--- src/rtl/pwm_meter.sv ---
// pwm_meter: measures high time and period of an external PWM line in prescaled ticks
module pwm_meter #(
  parameter int PRESCALE = 50001,
  parameter int TIMEOUT  = 65535
) (
  input  logic        clk,
  input  logic        reset,
  input  logic        pwm_in,
  output logic [14:0] high_ticks,
  output logic [15:0] period_ticks,
  output logic        meas_valid,
  output logic        locked,
  output logic        stuck_level,
  output logic [6:0]  ss1,
  output logic [6:0]  ss2,
  output logic [6:0]  ss3,
  output logic [6:0]  ss4,
  output logic        diod
);
  localparam int DW = $clog2(PRESCALE);
  typedef enum logic [1:0] {WAIT_RISE, MEAS_HIGH, MEAS_LOW} state_t;
  state_t state_q, state_d;
  logic [2:0] sync_q;
  logic [DW-1:0] div_q;
  logic [15:0] idle_q, idle_d, pcnt_q, pcnt_d, period_q, period_d, pinc;
  logic [14:0] hcnt_q, hcnt_d, high_q, high_d, hinc;
  logic valid_q, valid_d, locked_q, locked_d, stuck_q, stuck_d;
  logic pwm_s, pwm_d, rise, fall, tick, timeout;
  function automatic logic [6:0] seg7(input logic [3:0] h);
    case (h)
      4'h0: seg7 = 7'h40;
      4'h1: seg7 = 7'h79;
      4'h2: seg7 = 7'h24;
      4'h3: seg7 = 7'h30;
      4'h4: seg7 = 7'h19;
      4'h5: seg7 = 7'h12;
      4'h6: seg7 = 7'h02;
      4'h7: seg7 = 7'h78;
      4'h8: seg7 = 7'h00;
      4'h9: seg7 = 7'h10;
      4'ha: seg7 = 7'h08;
      4'hb: seg7 = 7'h03;
      4'hc: seg7 = 7'h46;
      4'hd: seg7 = 7'h21;
      4'he: seg7 = 7'h06;
      default: seg7 = 7'h0e;
    endcase
  endfunction
  assign pwm_s   = sync_q[1];
  assign pwm_d   = sync_q[2];
  assign rise    = pwm_s & ~pwm_d;
  assign fall    = ~pwm_s & pwm_d;
  assign tick    = div_q == DW'(PRESCALE - 1);
  // an edge in the same cycle means the line is alive, so it wins over timeout
  assign timeout = tick & ~(rise | fall) & (idle_q == 16'(TIMEOUT - 1));
  assign hinc    = hcnt_q + 15'(tick & ~&hcnt_q);
  assign pinc    = pcnt_q + 16'(tick & ~&pcnt_q);
  always_comb begin
    state_d  = state_q;
    hcnt_d   = hcnt_q;
    pcnt_d   = pcnt_q;
    high_d   = high_q;
    period_d = period_q;
    valid_d  = 1'b0;
    locked_d = locked_q;
    stuck_d  = stuck_q;
    idle_d   = (rise | fall) ? 16'd0 : idle_q + 16'(tick);
    if (timeout) begin
      locked_d = 1'b0;
      stuck_d  = pwm_s;
      high_d   = '0;
      period_d = '0;
      state_d  = WAIT_RISE;
      idle_d   = '0;
    end else begin
      case (state_q)
        WAIT_RISE: begin
          state_d = rise ? MEAS_HIGH : WAIT_RISE;
          hcnt_d  = rise ? '0 : hcnt_q;
          pcnt_d  = rise ? '0 : pcnt_q;
        end
        MEAS_HIGH: begin
          hcnt_d  = hinc;
          pcnt_d  = pinc;
          state_d = fall ? MEAS_LOW : MEAS_HIGH;
        end
        MEAS_LOW: begin
          pcnt_d = pinc;
          if (rise) begin
            high_d   = hcnt_q;
            period_d = pinc;
            valid_d  = 1'b1;
            locked_d = 1'b1;
            hcnt_d   = '0;
            pcnt_d   = '0;
            state_d  = MEAS_HIGH;
          end
        end
        default: state_d = WAIT_RISE;
      endcase
    end
  end
  always_ff @(posedge clk) begin
    if (reset) begin
      sync_q   <= '0;
      div_q    <= '0;
      state_q  <= WAIT_RISE;
      idle_q   <= '0;
      hcnt_q   <= '0;
      pcnt_q   <= '0;
      high_q   <= '0;
      period_q <= '0;
      valid_q  <= 1'b0;
      locked_q <= 1'b0;
      stuck_q  <= 1'b0;
    end else begin
      sync_q   <= {sync_q[1:0], pwm_in};
      div_q    <= tick ? '0 : div_q + 1'b1;
      state_q  <= state_d;
      idle_q   <= idle_d;
      hcnt_q   <= hcnt_d;
      pcnt_q   <= pcnt_d;
      high_q   <= high_d;
      period_q <= period_d;
      valid_q  <= valid_d;
      locked_q <= locked_d;
      stuck_q  <= stuck_d;
    end
  end
  assign high_ticks   = high_q;
  assign period_ticks = period_q;
  assign meas_valid   = valid_q;
  assign locked       = locked_q;
  assign stuck_level  = stuck_q;
  assign diod         = locked_q;
  assign ss1          = seg7(high_q[3:0]);
  assign ss2          = seg7(high_q[7:4]);
  assign ss3          = seg7(high_q[11:8]);
  assign ss4          = seg7({2'b00, high_q[13:12]});
endmodule

--- config.mk ---
export PLATFORM = asap7
export DESIGN_NAME = pwm_meter
export DESIGN_NICKNAME = d
export VERILOG_FILES = /design/src/rtl/pwm_meter.sv
export SDC_FILE = /design/constraint.sdc
export NUM_CORES = 1
export LEC_CHECK = 0
export ABC_AREA = 1
export BUFFER_PORTS_ARGS = -buffer_cell BUFx2_ASAP7_75t_R
export CORE_ASPECT_RATIO = 0.9
export CORE_MARGIN = 1
export CORE_UTILIZATION = 55
export CORNER = TC
export DETAILED_ROUTE_END_ITERATION = 8
export PLACE_DENSITY = 0.8
export SLEW_MARGIN = 20
export SYNTH_ARGS = -nofsm -noshare
export SYNTH_HDL_FRONTEND = slang
export SYNTH_SLANG_ARGS = --single-unit
--- constraint.sdc ---
# times in ps, capacitances in fF
create_clock -name clk -period 1030 [get_ports clk]
set_input_delay 103 -clock clk [delete_from_list [all_inputs] [get_ports clk]]
set_output_delay 103 -clock clk [all_outputs]
set_load 1 [all_outputs]
==> results of run 1 <==
[worst paths after layout]
check	to	slack (ps)	depth (start not counted)
max	pcnt_q[2]	516	10
min	sync_q[0]	41	2
max reg2reg	pcnt_q[2]	516	10
min reg2reg	sync_q[1]	50	1
[cells in the mapped netlist]
master                number
INVx1_ASAP7_75t_R        145
DFFHQNx1_ASAP7_75t_R     123
NAND2x1_ASAP7_75t_R       96
NOR2x1_ASAP7_75t_R        89
AO21x1_ASAP7_75t_R        47
AOI21x1_ASAP7_75t_R       47
AND3x1_ASAP7_75t_R        46
OA21x2_ASAP7_75t_R        32
OAI21x1_ASAP7_75t_R       31
AND2x2_ASAP7_75t_R        30
BUFx2_ASAP7_75t_R         20
NAND3x1_ASAP7_75t_R       19
NOR2x2_ASAP7_75t_R        19
OR3x1_ASAP7_75t_R         16
NAND2x2_ASAP7_75t_R       15
INVx2_ASAP7_75t_R         13
OR4x1_ASAP7_75t_R         12
AND4x1_ASAP7_75t_R        10
XOR2x2_ASAP7_75t_R         7
AOI22x1_ASAP7_75t_R        5
BUFx3_ASAP7_75t_R          4
NOR3x1_ASAP7_75t_R         4
AND2x4_ASAP7_75t_R         3
AND5x1_ASAP7_75t_R         3
OA211x2_ASAP7_75t_R        3
OR2x2_ASAP7_75t_R          3
AOI211x1_ASAP7_75t_R       2
INVx3_ASAP7_75t_R          2
AND3x4_ASAP7_75t_R         1
BUFx12f_ASAP7_75t_R        1
BUFx6f_ASAP7_75t_R         1
MAJx2_ASAP7_75t_R          1
OR5x1_ASAP7_75t_R          1
TIELOx1_ASAP7_75t_R        1
XNOR2x2_ASAP7_75t_R        1
[cells by family after synthesis]
family / count (synthesis) / synth area share, %
AOI/OAI and AO/OA: 167 / 17.7
xor gates and xnor gates: 8 / 1.27
adders and majority gates: 1 / 0.130
buffers and inverters: 186 / 9.35
DFF: 123 / 35.4
other: 1 / 0.0432
and+or+nand+nor: 367 / 36.1
[sequential cells by signal, indices dropped and copies added, names as in the netlist, 2 cells and up]
name and cells:
sync_q 3, hcnt_q 15, state_q 2, ss1 7
ss3 7, pcnt_q 16, high_ticks 15, idle_q 16
period_ticks 16, div_q 16, ss2 7
[per-stage QoR]
step           std cells  power (µW)  area, µm²  hold WS, ps  setup slack, ps
2_1_floorplan        853         155        101         48.7              686
3_3_place_gp         985         156        106         49.3              471
3_5_place_dp         985         156        106         51.1              465
4_1_cts             1016         311        112         39.3              517
5_1_grt             1016         317        112         36.2              494
6_report            1016         311        112         40.6              516
[layer usage]
layer	global-route usage, %	vias to the layer above	part of all wire, %
M1	-	2815	-
M2	21.8	3572	41
M3	16.6	314	48
M4	2.82	59	9.1
M5	1.79	0	1.8
M6	0	0	0
M7	0	-	0
[power by group through the flow]
stage | sequential [µW] | clock [µW] | combinational (µW)
finish | 143 | 159 | 7.94
global route | 143 | 165 | 8.36
CTS | 144 | 160 | 7.99
detailed placement | 148 | 0 | 7.98
global placement | 148 | 0 | 7.95
floorplan | 148 | 0 | 7.84
[final cells by class]
type	count	share of cell area [%]
multi-input cells	543	49.9
clock inverters	2	0.130
flip-flops and latches	123	32.1
well taps	94	2.45
tie cells	1	0.0391
clock buffers	29	4.70
repair buffers	64	4.17
inverters	160	6.48
==> summary.md, run 1 <==
• 24.4% — share of layout cells above drive strength 1
• 94 ps — maximum single-stage delay on the critical path
• NAND2x2, NOR2x1, NAND2x2, NOR2x2, NAND2x2, OAI21x1, NOR2x1, INVx1, OR2x2, AOI21x1 — cell-by-cell trace of the critical path
• 48.7% — remaining max-slew budget at the tightest pin
• 1.15 mV — Peak VDD IR
• register — kind of end point of the critical path
• 84 ps — clock latency at the later pin of the worst-skew pair
• simple AND/OR/NAND/NOR gates — gate family responsible for the most delay along the worst path
• 155 µm — routed length on M4
• 10.5% — P&R area growth vs syn
• DFFHQNx1_ASAP7_75t_R, NAND2x1_ASAP7_75t_R, NOR2x1_ASAP7_75t_R, INVx1_ASAP7_75t_R, AOI21x1_ASAP7_75t_R — largest cells by area after synthesis
• 17 — total clock buffers created by CTS
• 856 — net count of the mapped netlist
• 16.3 µm — Die Width
• 1690 µm — aggregate routed wire length
• 514 ps — post-layout min period
• 0 — remaining global-route overflow
• 0 — number of diodes
• NOR2x1_ASAP7_75t_R — critical-path cell with the highest stage delay
• 1 — Synth warnings
• INVx1_ASAP7_75t_R, DFFHQNx1_ASAP7_75t_R, NAND2x1_ASAP7_75t_R, NOR2x1_ASAP7_75t_R, BUFx2_ASAP7_75t_R — highest-count cells in the layout ignoring fill and taps
• 123 — Yosys reg bits
• 6132 — vias in the first global route
• 6.65 — post-detailed-route via-to-cell ratio
• 0 — DRC violation count after routing
• 913 — final net count
• 4 — number of levels the H-tree was split into
• 49.9% — ratio of final minimum period to clock period
• 242 µm² — die footprint
• 66 — I/O pins
• BUFx4_ASAP7_75t_R — clock root cell
• 17 — maximum fanout encountered on the critical timing path
• register — Critical Path Source Type
• 5.28 ps — clock skew after layout
• 1280 µm — dpl hpwl
• 51.3% — share of power burned in the clock network
• 959 — number of fill cells
• NAND2x2_ASAP7_75t_R — Most Frequent Cell on Critical Path
• DFFHQNx1_ASAP7_75t_R — leading area contributor after synthesis
• 55.8 µm² — multi-input logic area
• 164 — First DRT Iteration DRCs
• 0 — Post-CTS Repair Setup Buffers
• 55.9% — Initial Utilization
• div_q[12] — beginning of the worst register-to-register path
• 35.9 µm² — register cell area after layout
• 4 — First-pass DRT Iterations
• 181 µm² — placeable core region
• 0.557 — Placer Congestion
• 46.2% — share of total power in sequential cells
• 1950 MHz — f_max
• 0 — count of pins over their slew limit
• 35 — distinct cell type count of the synthesized netlist
• 8.81% — GRT Resource Usage Total
• 2 — clk buf depth
• 580 ps — worst path arrival time
• 2830 µm — wire length of the first global-routing pass
• 64 — number of buffer cells added on primary ports
• 123 — Clock Sinks
• 101 µm² — cell area after technology mapping
• 1 — sum of buffers and inverters on the critical path
• 14 ps — register clock-pin slew on the reported worst setup and hold paths
• 164 ps — slew at the pin closest to its max-slew limit
• register to register — CP Class
• 1096 ps — Crit path required time
• 0 — count of endpoints failing hold in the final timing report
• finished clean — outcome
• 2.6% — combinational group share of total power
• 700 µm — wl on M2
• 47 — row count
• 0.119 µm² — Avg Cell Area, Syn
• 61.8% — Layout Utilization
• 853 — post-synthesis cell count
• div_q[12] — source of the critical timing path
• 1.67 µm — detailed-route wire length per cell
• input pin to register — min-delay worst type
• 63.6 µW — switching power of the nets
• 247 µW — cell-internal power
• 35.4% — Yosys top cell area share
• built — CTS tree
• 0 — remaining number of nets flagged by the antenna check after routing
• 0 — # resized after CTS
• 2780 nW/µm² — power density normalized to cell area
• 0 — final setup vio count
• 33 — maximum number of pins on one net before global-route repair
• INVx1_ASAP7_75t_R — most common cell after layout, fill and taps aside
• 808 µm — M3 Wirelength
• pwm_in — worst hold start
• 0.108 µW — leakage power summed over all cells
• 20.5% — switching power share of the total
• 35.4% — sequential area share after synthesis
• 0 — max-cap viol count
• 0 — cts hold-fix bufs
• no — RSZ-0062 raised after global routing
• 6760 — via count
• 0 ps — accumulated negative setup slack
• 14.9 µm — vertical extent of the die
Note: power is estimated with default switching activity, not from simulation.
==> run 2: changes to the inputs <==
--- a/config.mk
+++ b/config.mk
@@ -12,7 +12,7 @@
 export CORE_UTILIZATION = 55
 export CORNER = TC
 export DETAILED_ROUTE_END_ITERATION = 8
-export PLACE_DENSITY = 0.8
+export PLACE_DENSITY = 0.83
 export SLEW_MARGIN = 20
 export SYNTH_ARGS = -nofsm -noshare
 export SYNTH_HDL_FRONTEND = slang
==> constraint.sdc (replaced) <==
# times in ps, capacitances in fF
create_clock -name clk -period 424 [get_ports clk]
set_input_delay 42.4 -clock clk [delete_from_list [all_inputs] [get_ports clk]]
set_output_delay 42.4 -clock clk [all_outputs]
set_load 1 [all_outputs]
==> summary.md, run 2 (synthesized netlist as in run 1, its figures left out) <==
• 64.8% — remaining max-slew budget at the tightest pin
• 35.9 µm² — register cell area after layout
• 1730 µm — aggregate routed wire length
• 0 — count of pins over their slew limit
• 0 — remaining global-route overflow
• 0 — number of diodes
• 837 µm — M3 Wirelength
• 2.97 mV — Peak VDD IR
• 123 — Clock Sinks
• 14 ps — register clock-pin slew on the reported worst setup and hold paths
• 4 — number of levels the H-tree was split into
• 0 — remaining number of nets flagged by the antenna check after routing
• 25.5% — share of layout cells above drive strength 1
• INVx1_ASAP7_75t_R — most common cell after layout, fill and taps aside
• 55.9% — Initial Utilization
• built — CTS tree
• 377 ps — post-layout min period
• DFFHQNx1_ASAP7_75t_R — critical-path cell with the highest stage delay
• input pin to register — min-delay worst type
• 7 — maximum fanout encountered on the critical timing path
• 107 µm² — placed cell areas
• 23 — maximum number of pins on one net before global-route repair
• 242 µm² — die footprint
• 9.00% — GRT Resource Usage Total
• 0 — max-cap viol count
• 926 — final net count
• 6441 — vias in the first global route
• 66 — I/O pins
• INVx1_ASAP7_75t_R, DFFHQNx1_ASAP7_75t_R, NAND2x1_ASAP7_75t_R, NOR2x1_ASAP7_75t_R, BUFx2_ASAP7_75t_R — highest-count cells in the layout ignoring fill and taps
• 47 — row count
• NAND2x2_ASAP7_75t_R — Most Frequent Cell on Critical Path
• 86 ps — clock latency at the later pin of the worst-skew pair
• 113 ps — slew at the pin closest to its max-slew limit
• 1300 µm — dpl hpwl
• 447 ps — worst path arrival time
• 0 — Post-CTS Repair Setup Buffers
• register — kind of end point of the critical path
• 0 — count of endpoints failing hold in the final timing report
• 0 ps — accumulated negative setup slack
• 708 µm — wl on M2
• 6781 — via count
• 493 ps — Crit path required time
• 6.58 — post-detailed-route via-to-cell ratio
• BUFx4_ASAP7_75t_R — clock root cell
• 181 µm² — placeable core region
• 62.5% — Layout Utilization
• 0.550 — Placer Congestion
• 113 µm² — post-route cell area
• NAND2x2, NOR2x1, NAND2x2, NOR2x2, NAND2x2, BUFx3, AND3x1, INVx2, AND2x2, AOI21x1 — cell-by-cell trace of the critical path
• 17 — total clock buffers created by CTS
• 11.8% — P&R area growth vs syn
• 145 µm — routed length on M4
• no — RSZ-0062 raised after global routing
• finished clean — outcome
• 64 — number of buffer cells added on primary ports
• 2650 MHz — f_max
• 170 — First DRT Iteration DRCs
• 0 — DRC violation count after routing
• 75 ps — maximum single-stage delay on the critical path
• register — Critical Path Source Type
• 14.9 µm — vertical extent of the die
• 89.0% — ratio of final minimum period to clock period
• 6810 nW/µm² — power density normalized to cell area
• register to register — CP Class
• 16.3 µm — Die Width
• 1.68 µm — detailed-route wire length per cell
• 0.110 µW — leakage power summed over all cells
• 4 — First-pass DRT Iterations
• 2910 µm — wire length of the first global-routing pass
• 903 — number of fill cells
• 2 — clk buf depth
• 55.8 µm² — multi-input logic area
• 8.81 ps — clock skew after layout
• 0 — final setup vio count
run 2: layout make-up:
| class | count | share of cell area [%] |
|---|---|---|
| Clock buffer | 30 | 4.85 |
| Clock inverter | 2 | 0.129 |
| Inverter | 160 | 6.41 |
| Multi-Input combinational cell | 543 | 49.3 |
| Sequential cell | 123 | 31.7 |
| Tap cell | 94 | 2.42 |
| Tie cell | 1 | 0.0387 |
| Timing Repair Buffer | 77 | 5.10 |
run 2: worst max-delay path, delay by kind of cell, from the launching register on:
family / cells / cell delay, ps
AND/OR/NAND/NOR: 7 / 208
flip-flops: 1 / 75
buffers and inverters: 2 / 65
AO/OA/AOI/OAI: 1 / 11
run 2: where the power goes:
part           switching (µW)  internal [µW]  leakage (µW)
Clock                     140            261       0.00812
Combinational            15.4           5.95        0.0749
Sequential               1.49            347        0.0269
Total                     157            614         0.110
run 2: what timing repair did:
item / CTS / global route
gates resized for setup: 0 / 0
endpoints found under the hold margin: 1 / 0
hold buffers: 2 / 0
run 2: path summary, 6_finish.rpt:
kind / start / end / slack, ps / cells after the start
min reg2reg: sync_q[0] / sync_q[1] / 49 / 1
min: reset / pcnt_q[3] / 7 / 2
max: div_q[12] / ss1[5] / 47 / 10
max reg2reg: div_q[12] / ss1[5] / 47 / 10
run 2: routing by layer:
metal | GRT usage [%] | vias up | part of all wire [%]
M1 | - | 2842 | -
M2 | 21.5 | 3588 | 41
M3 | 17.4 | 294 | 48
M4 | 2.54 | 57 | 8.4
M5 | 2.46 | 0 | 2.1
M6 | 0 | 0 | 0
M7 | 0 | - | 0
run 2: stage by stage:
step | power, µW | hold WS, ps | setup WS, ps | instances
2_1_floorplan | 377 | 48.7 | 80.4 | 853
3_3_place_gp | 380 | 49.5 | 51.6 | 996
3_5_place_dp | 380 | 49.2 | 44.6 | 996
4_1_cts | 773 | 5.48 | 46.9 | 1030
5_1_grt | 785 | 4.17 | 31.4 | 1030
6_report | 771 | 7.03 | 46.6 | 1030
==> run 3: changes to the inputs <==
--- a/config.mk
+++ b/config.mk
@@ -5,14 +5,14 @@
 export SDC_FILE = /design/constraint.sdc
 export NUM_CORES = 1
 export LEC_CHECK = 0
-export ABC_AREA = 1
 export BUFFER_PORTS_ARGS = -buffer_cell BUFx2_ASAP7_75t_R
 export CORE_ASPECT_RATIO = 0.9
 export CORE_MARGIN = 1
-export CORE_UTILIZATION = 55
+export CORE_UTILIZATION = 54
 export CORNER = TC
 export DETAILED_ROUTE_END_ITERATION = 8
-export PLACE_DENSITY = 0.83
+export PLACE_DENSITY = 0.82
+export SETUP_SLACK_MARGIN = 40.0
 export SLEW_MARGIN = 20
 export SYNTH_ARGS = -nofsm -noshare
 export SYNTH_HDL_FRONTEND = slang
==> summary.md, run 3 <==
• 0 — DRC violation count after routing
• DFFHQNx1_ASAP7_75t_R, AND3x1_ASAP7_75t_R, AND2x2_ASAP7_75t_R, OR3x1_ASAP7_75t_R, INVx1_ASAP7_75t_R — largest cells by area after synthesis
• 38 — distinct cell type count of the synthesized netlist
• 0 — remaining number of nets flagged by the antenna check after routing
• 2.72 mV — Peak VDD IR
• 0 — # resized after CTS
• 1.91 µm — detailed-route wire length per cell
• 15.9 µm — Die Width
• 0 — final setup vio count
• 863 — Cells after DPL
• 798 — final net count
• 167 ps — slew at the pin closest to its max-slew limit
• 1710 µm — aggregate routed wire length
• 64 — number of buffer cells added on primary ports
• DFFHQNx1_ASAP7_75t_R — most common cell after layout, fill and taps aside
• 6164 — vias in the first global route
• input pin to register — min-delay worst type
• 17 — total clock buffers created by CTS
• 11.3% — P&R area growth vs syn
• 500 ps — Crit path required time
• DFFHQNx1_ASAP7_75t_R, INVx1_ASAP7_75t_R, BUFx2_ASAP7_75t_R, AND3x1_ASAP7_75t_R — highest-count cells in the layout ignoring fill and taps
• DFFHQNx1_ASAP7_75t_R — most frequent cell after synthesis
• 0 ps — accumulated negative setup slack
• DFFHQNx1_ASAP7_75t_R, INVx1_ASAP7_75t_R, AND3x1_ASAP7_75t_R — top cells by count, synth
• 792 — number of fill cells
• 168 µm² — placeable core region
• 0 — remaining global-route overflow
• 14.5 µm — vertical extent of the die
• 38.3% — sequential area share after synthesis
• 7310 nW/µm² — power density normalized to cell area
• 170 µW — switching power of the nets
• 230 µm² — die footprint
• no — RSZ-0062 raised after global routing
• 0 — number of diodes
• 1230 µm — dpl hpwl
• 4 — First-pass DRT Iterations
• 0 — count of pins over their slew limit
• 123 — Yosys reg bits
• 79 ps — maximum single-stage delay on the critical path
• 441 ps — worst path arrival time
• DFFHQNx1_ASAP7_75t_R — flip-flop cell with the highest count after synthesis
• 0.105 µW — leakage power summed over all cells
• 1 — Synth warnings
• 0 — sum of buffers and inverters on the critical path
• 741 — post-synthesis cell count
• built — CTS tree
• 5.23 ps — clock skew after layout
• 197 — First DRT Iteration DRCs
• finished clean — outcome
• 104 µm² — post-route cell area
• OR4x1_ASAP7_75t_R — Most Frequent Cell on Critical Path
• 98.6 µm² — placed cell areas
• 4 — number of levels the H-tree was split into
• 7.56 — post-detailed-route via-to-cell ratio
• 32.6% — share of layout cells above drive strength 1
• register to register — CP Class
• NAND2x1, OR4x1, OR4x1, OA21x2, OA211x2 — cell-by-cell trace of the critical path
• 0 — max-cap viol count
• 123 — Clock Sinks
• 45.8% — share of total power in sequential cells
• 744 — net count of the mapped netlist
• 6783 — via count
• 45 — row count
• 47.7% — remaining max-slew budget at the tightest pin
• 86.0% — ratio of final minimum period to clock period
• 2.9% — combinational group share of total power
• 2740 MHz — f_max
• 93.7 µm² — cell area after technology mapping
• 66 — I/O pins
• 2790 µm — wire length of the first global-routing pass
• 37 — maximum fanout encountered on the critical timing path
• DFFHQNx1_ASAP7_75t_R — critical-path cell with the highest stage delay
• 38.3% — Yosys top cell area share
• compound AO/OA/AOI/OAI gates — gate family responsible for the most delay along the worst path
• 22.3% — switching power share of the total
• 0 — count of endpoints failing hold in the final timing report
• register — Critical Path Source Type
• 0.587 — Placer Congestion
• DFFHQNx1_ASAP7_75t_R — leading area contributor after synthesis
• 897 — final instance count without filler cells
• BUFx4_ASAP7_75t_R — clock root cell
• 84 ps — clock latency at the later pin of the worst-skew pair
• 0% — fraction of registers with async set/reset
• 365 ps — post-layout min period
• 592 µW — cell-internal power
• 0.127 µm² — Avg Cell Area, Syn
• 55.8% — Initial Utilization
• 38 — maximum number of pins on one net before global-route repair
• 15 ps — register clock-pin slew on the reported worst setup and hold paths
• 2 — clk buf depth
• 3.69 ps — worst hold slack across all endpoints
• 9.13% — GRT Resource Usage Total
• 51.3% — share of power burned in the clock network
• register — kind of end point of the critical path
-- run 3: cell count changes after synthesis, sizes merged, moves of 19 or more --
cell / delta
INV: -69
AND2: +19
NOR2: -91
AOI21: -31
OR4: +19
NAND2: -74
OR3: +36
OA211: +24
-- run 3: power by group through the flow --
stage          Sequential, µW  Combinational, µW  Clock [µW]
5_1_grt                   348               23.3         406
2_1_floorplan             359               21.9           0
4_1_cts                   349               22.0         393
6_report                  349               22.2         391
3_3_place_gp              359               20.9           0
3_5_place_dp              360               21.4           0
-- run 3: area by class of cell --
cell class                 instances  area (µm²)  area share (%)
tie                                1      0.0437          0.0419
inverter                          91        3.98            3.82
timing repair buffer              75        5.58            5.35
tap                               90        2.62            2.52
clock inverter                    10       0.933           0.895
clock buffer                      21        4.56            4.38
multi-input combinational        486        50.7            48.6
sequential                       123        35.9            34.4
-- run 3: final timing paths --
path | slack [ps] | to | cells past startpoint | from
worst max-delay path | 59 | ss2[0] | 5 | div_q[0]
worst max register to register | 59 | ss2[0] | 5 | div_q[0]
worst min-delay path | 4 | pcnt_q[0] | 3 | reset
worst min register to register | 48 | sync_q[1] | 1 | sync_q[0]
-- run 3: cell families (layout without fill, tap and decap cells) --
family                     Yosys count  count (layout)  synth area share, %
DFF                                123             123                 38.3
adders and majority gates            3               3                0.420
other                                1               1               0.0467
and+or+nand+nor                    305             305                 30.7
xor gates and xnor gates            18              18                 3.09
buffers and inverters              131             197                 7.60
AOI/OAI and AO/OA                  160             160                 19.9
-- run 3: what timing repair did --
action | in CTS | in global routing
setup endpoints to repair | 0 | 0
setup buffers | 0 | 0
hold buffers | 3 | 0
hold endpoints to repair | 5 | 0
-- run 3: routing by layer --
layer | wire, µm | up-vias | track usage (%)
M1 | - | 2723 | -
M2 | 660 | 3568 | 21.3
M3 | 831 | 425 | 17.5
M4 | 175 | 67 | 3.25
M5 | 42 | 0 | 2.60
M6 | 0 | 0 | 0
M7 | 0 | - | 0
-- run 3: stage by stage --
| step | total power [µW] | setup slack, ps | util [%] |
|---|---|---|---|
| global route | 778 | 49.8 | 62.1 |
| global placement | 380 | 75.0 | 58.7 |
| detailed placement | 381 | 68.6 | 58.7 |
| finish | 762 | 59.2 | 62.1 |
| floorplan | 381 | 90.4 | - |
| CTS | 764 | 64.6 | 62.1 |
-- run 3: tightest hold or removal path: cells and delay by family --
family,cells,cell delay (ps)
buf+inv,2,43
compound gates,1,13
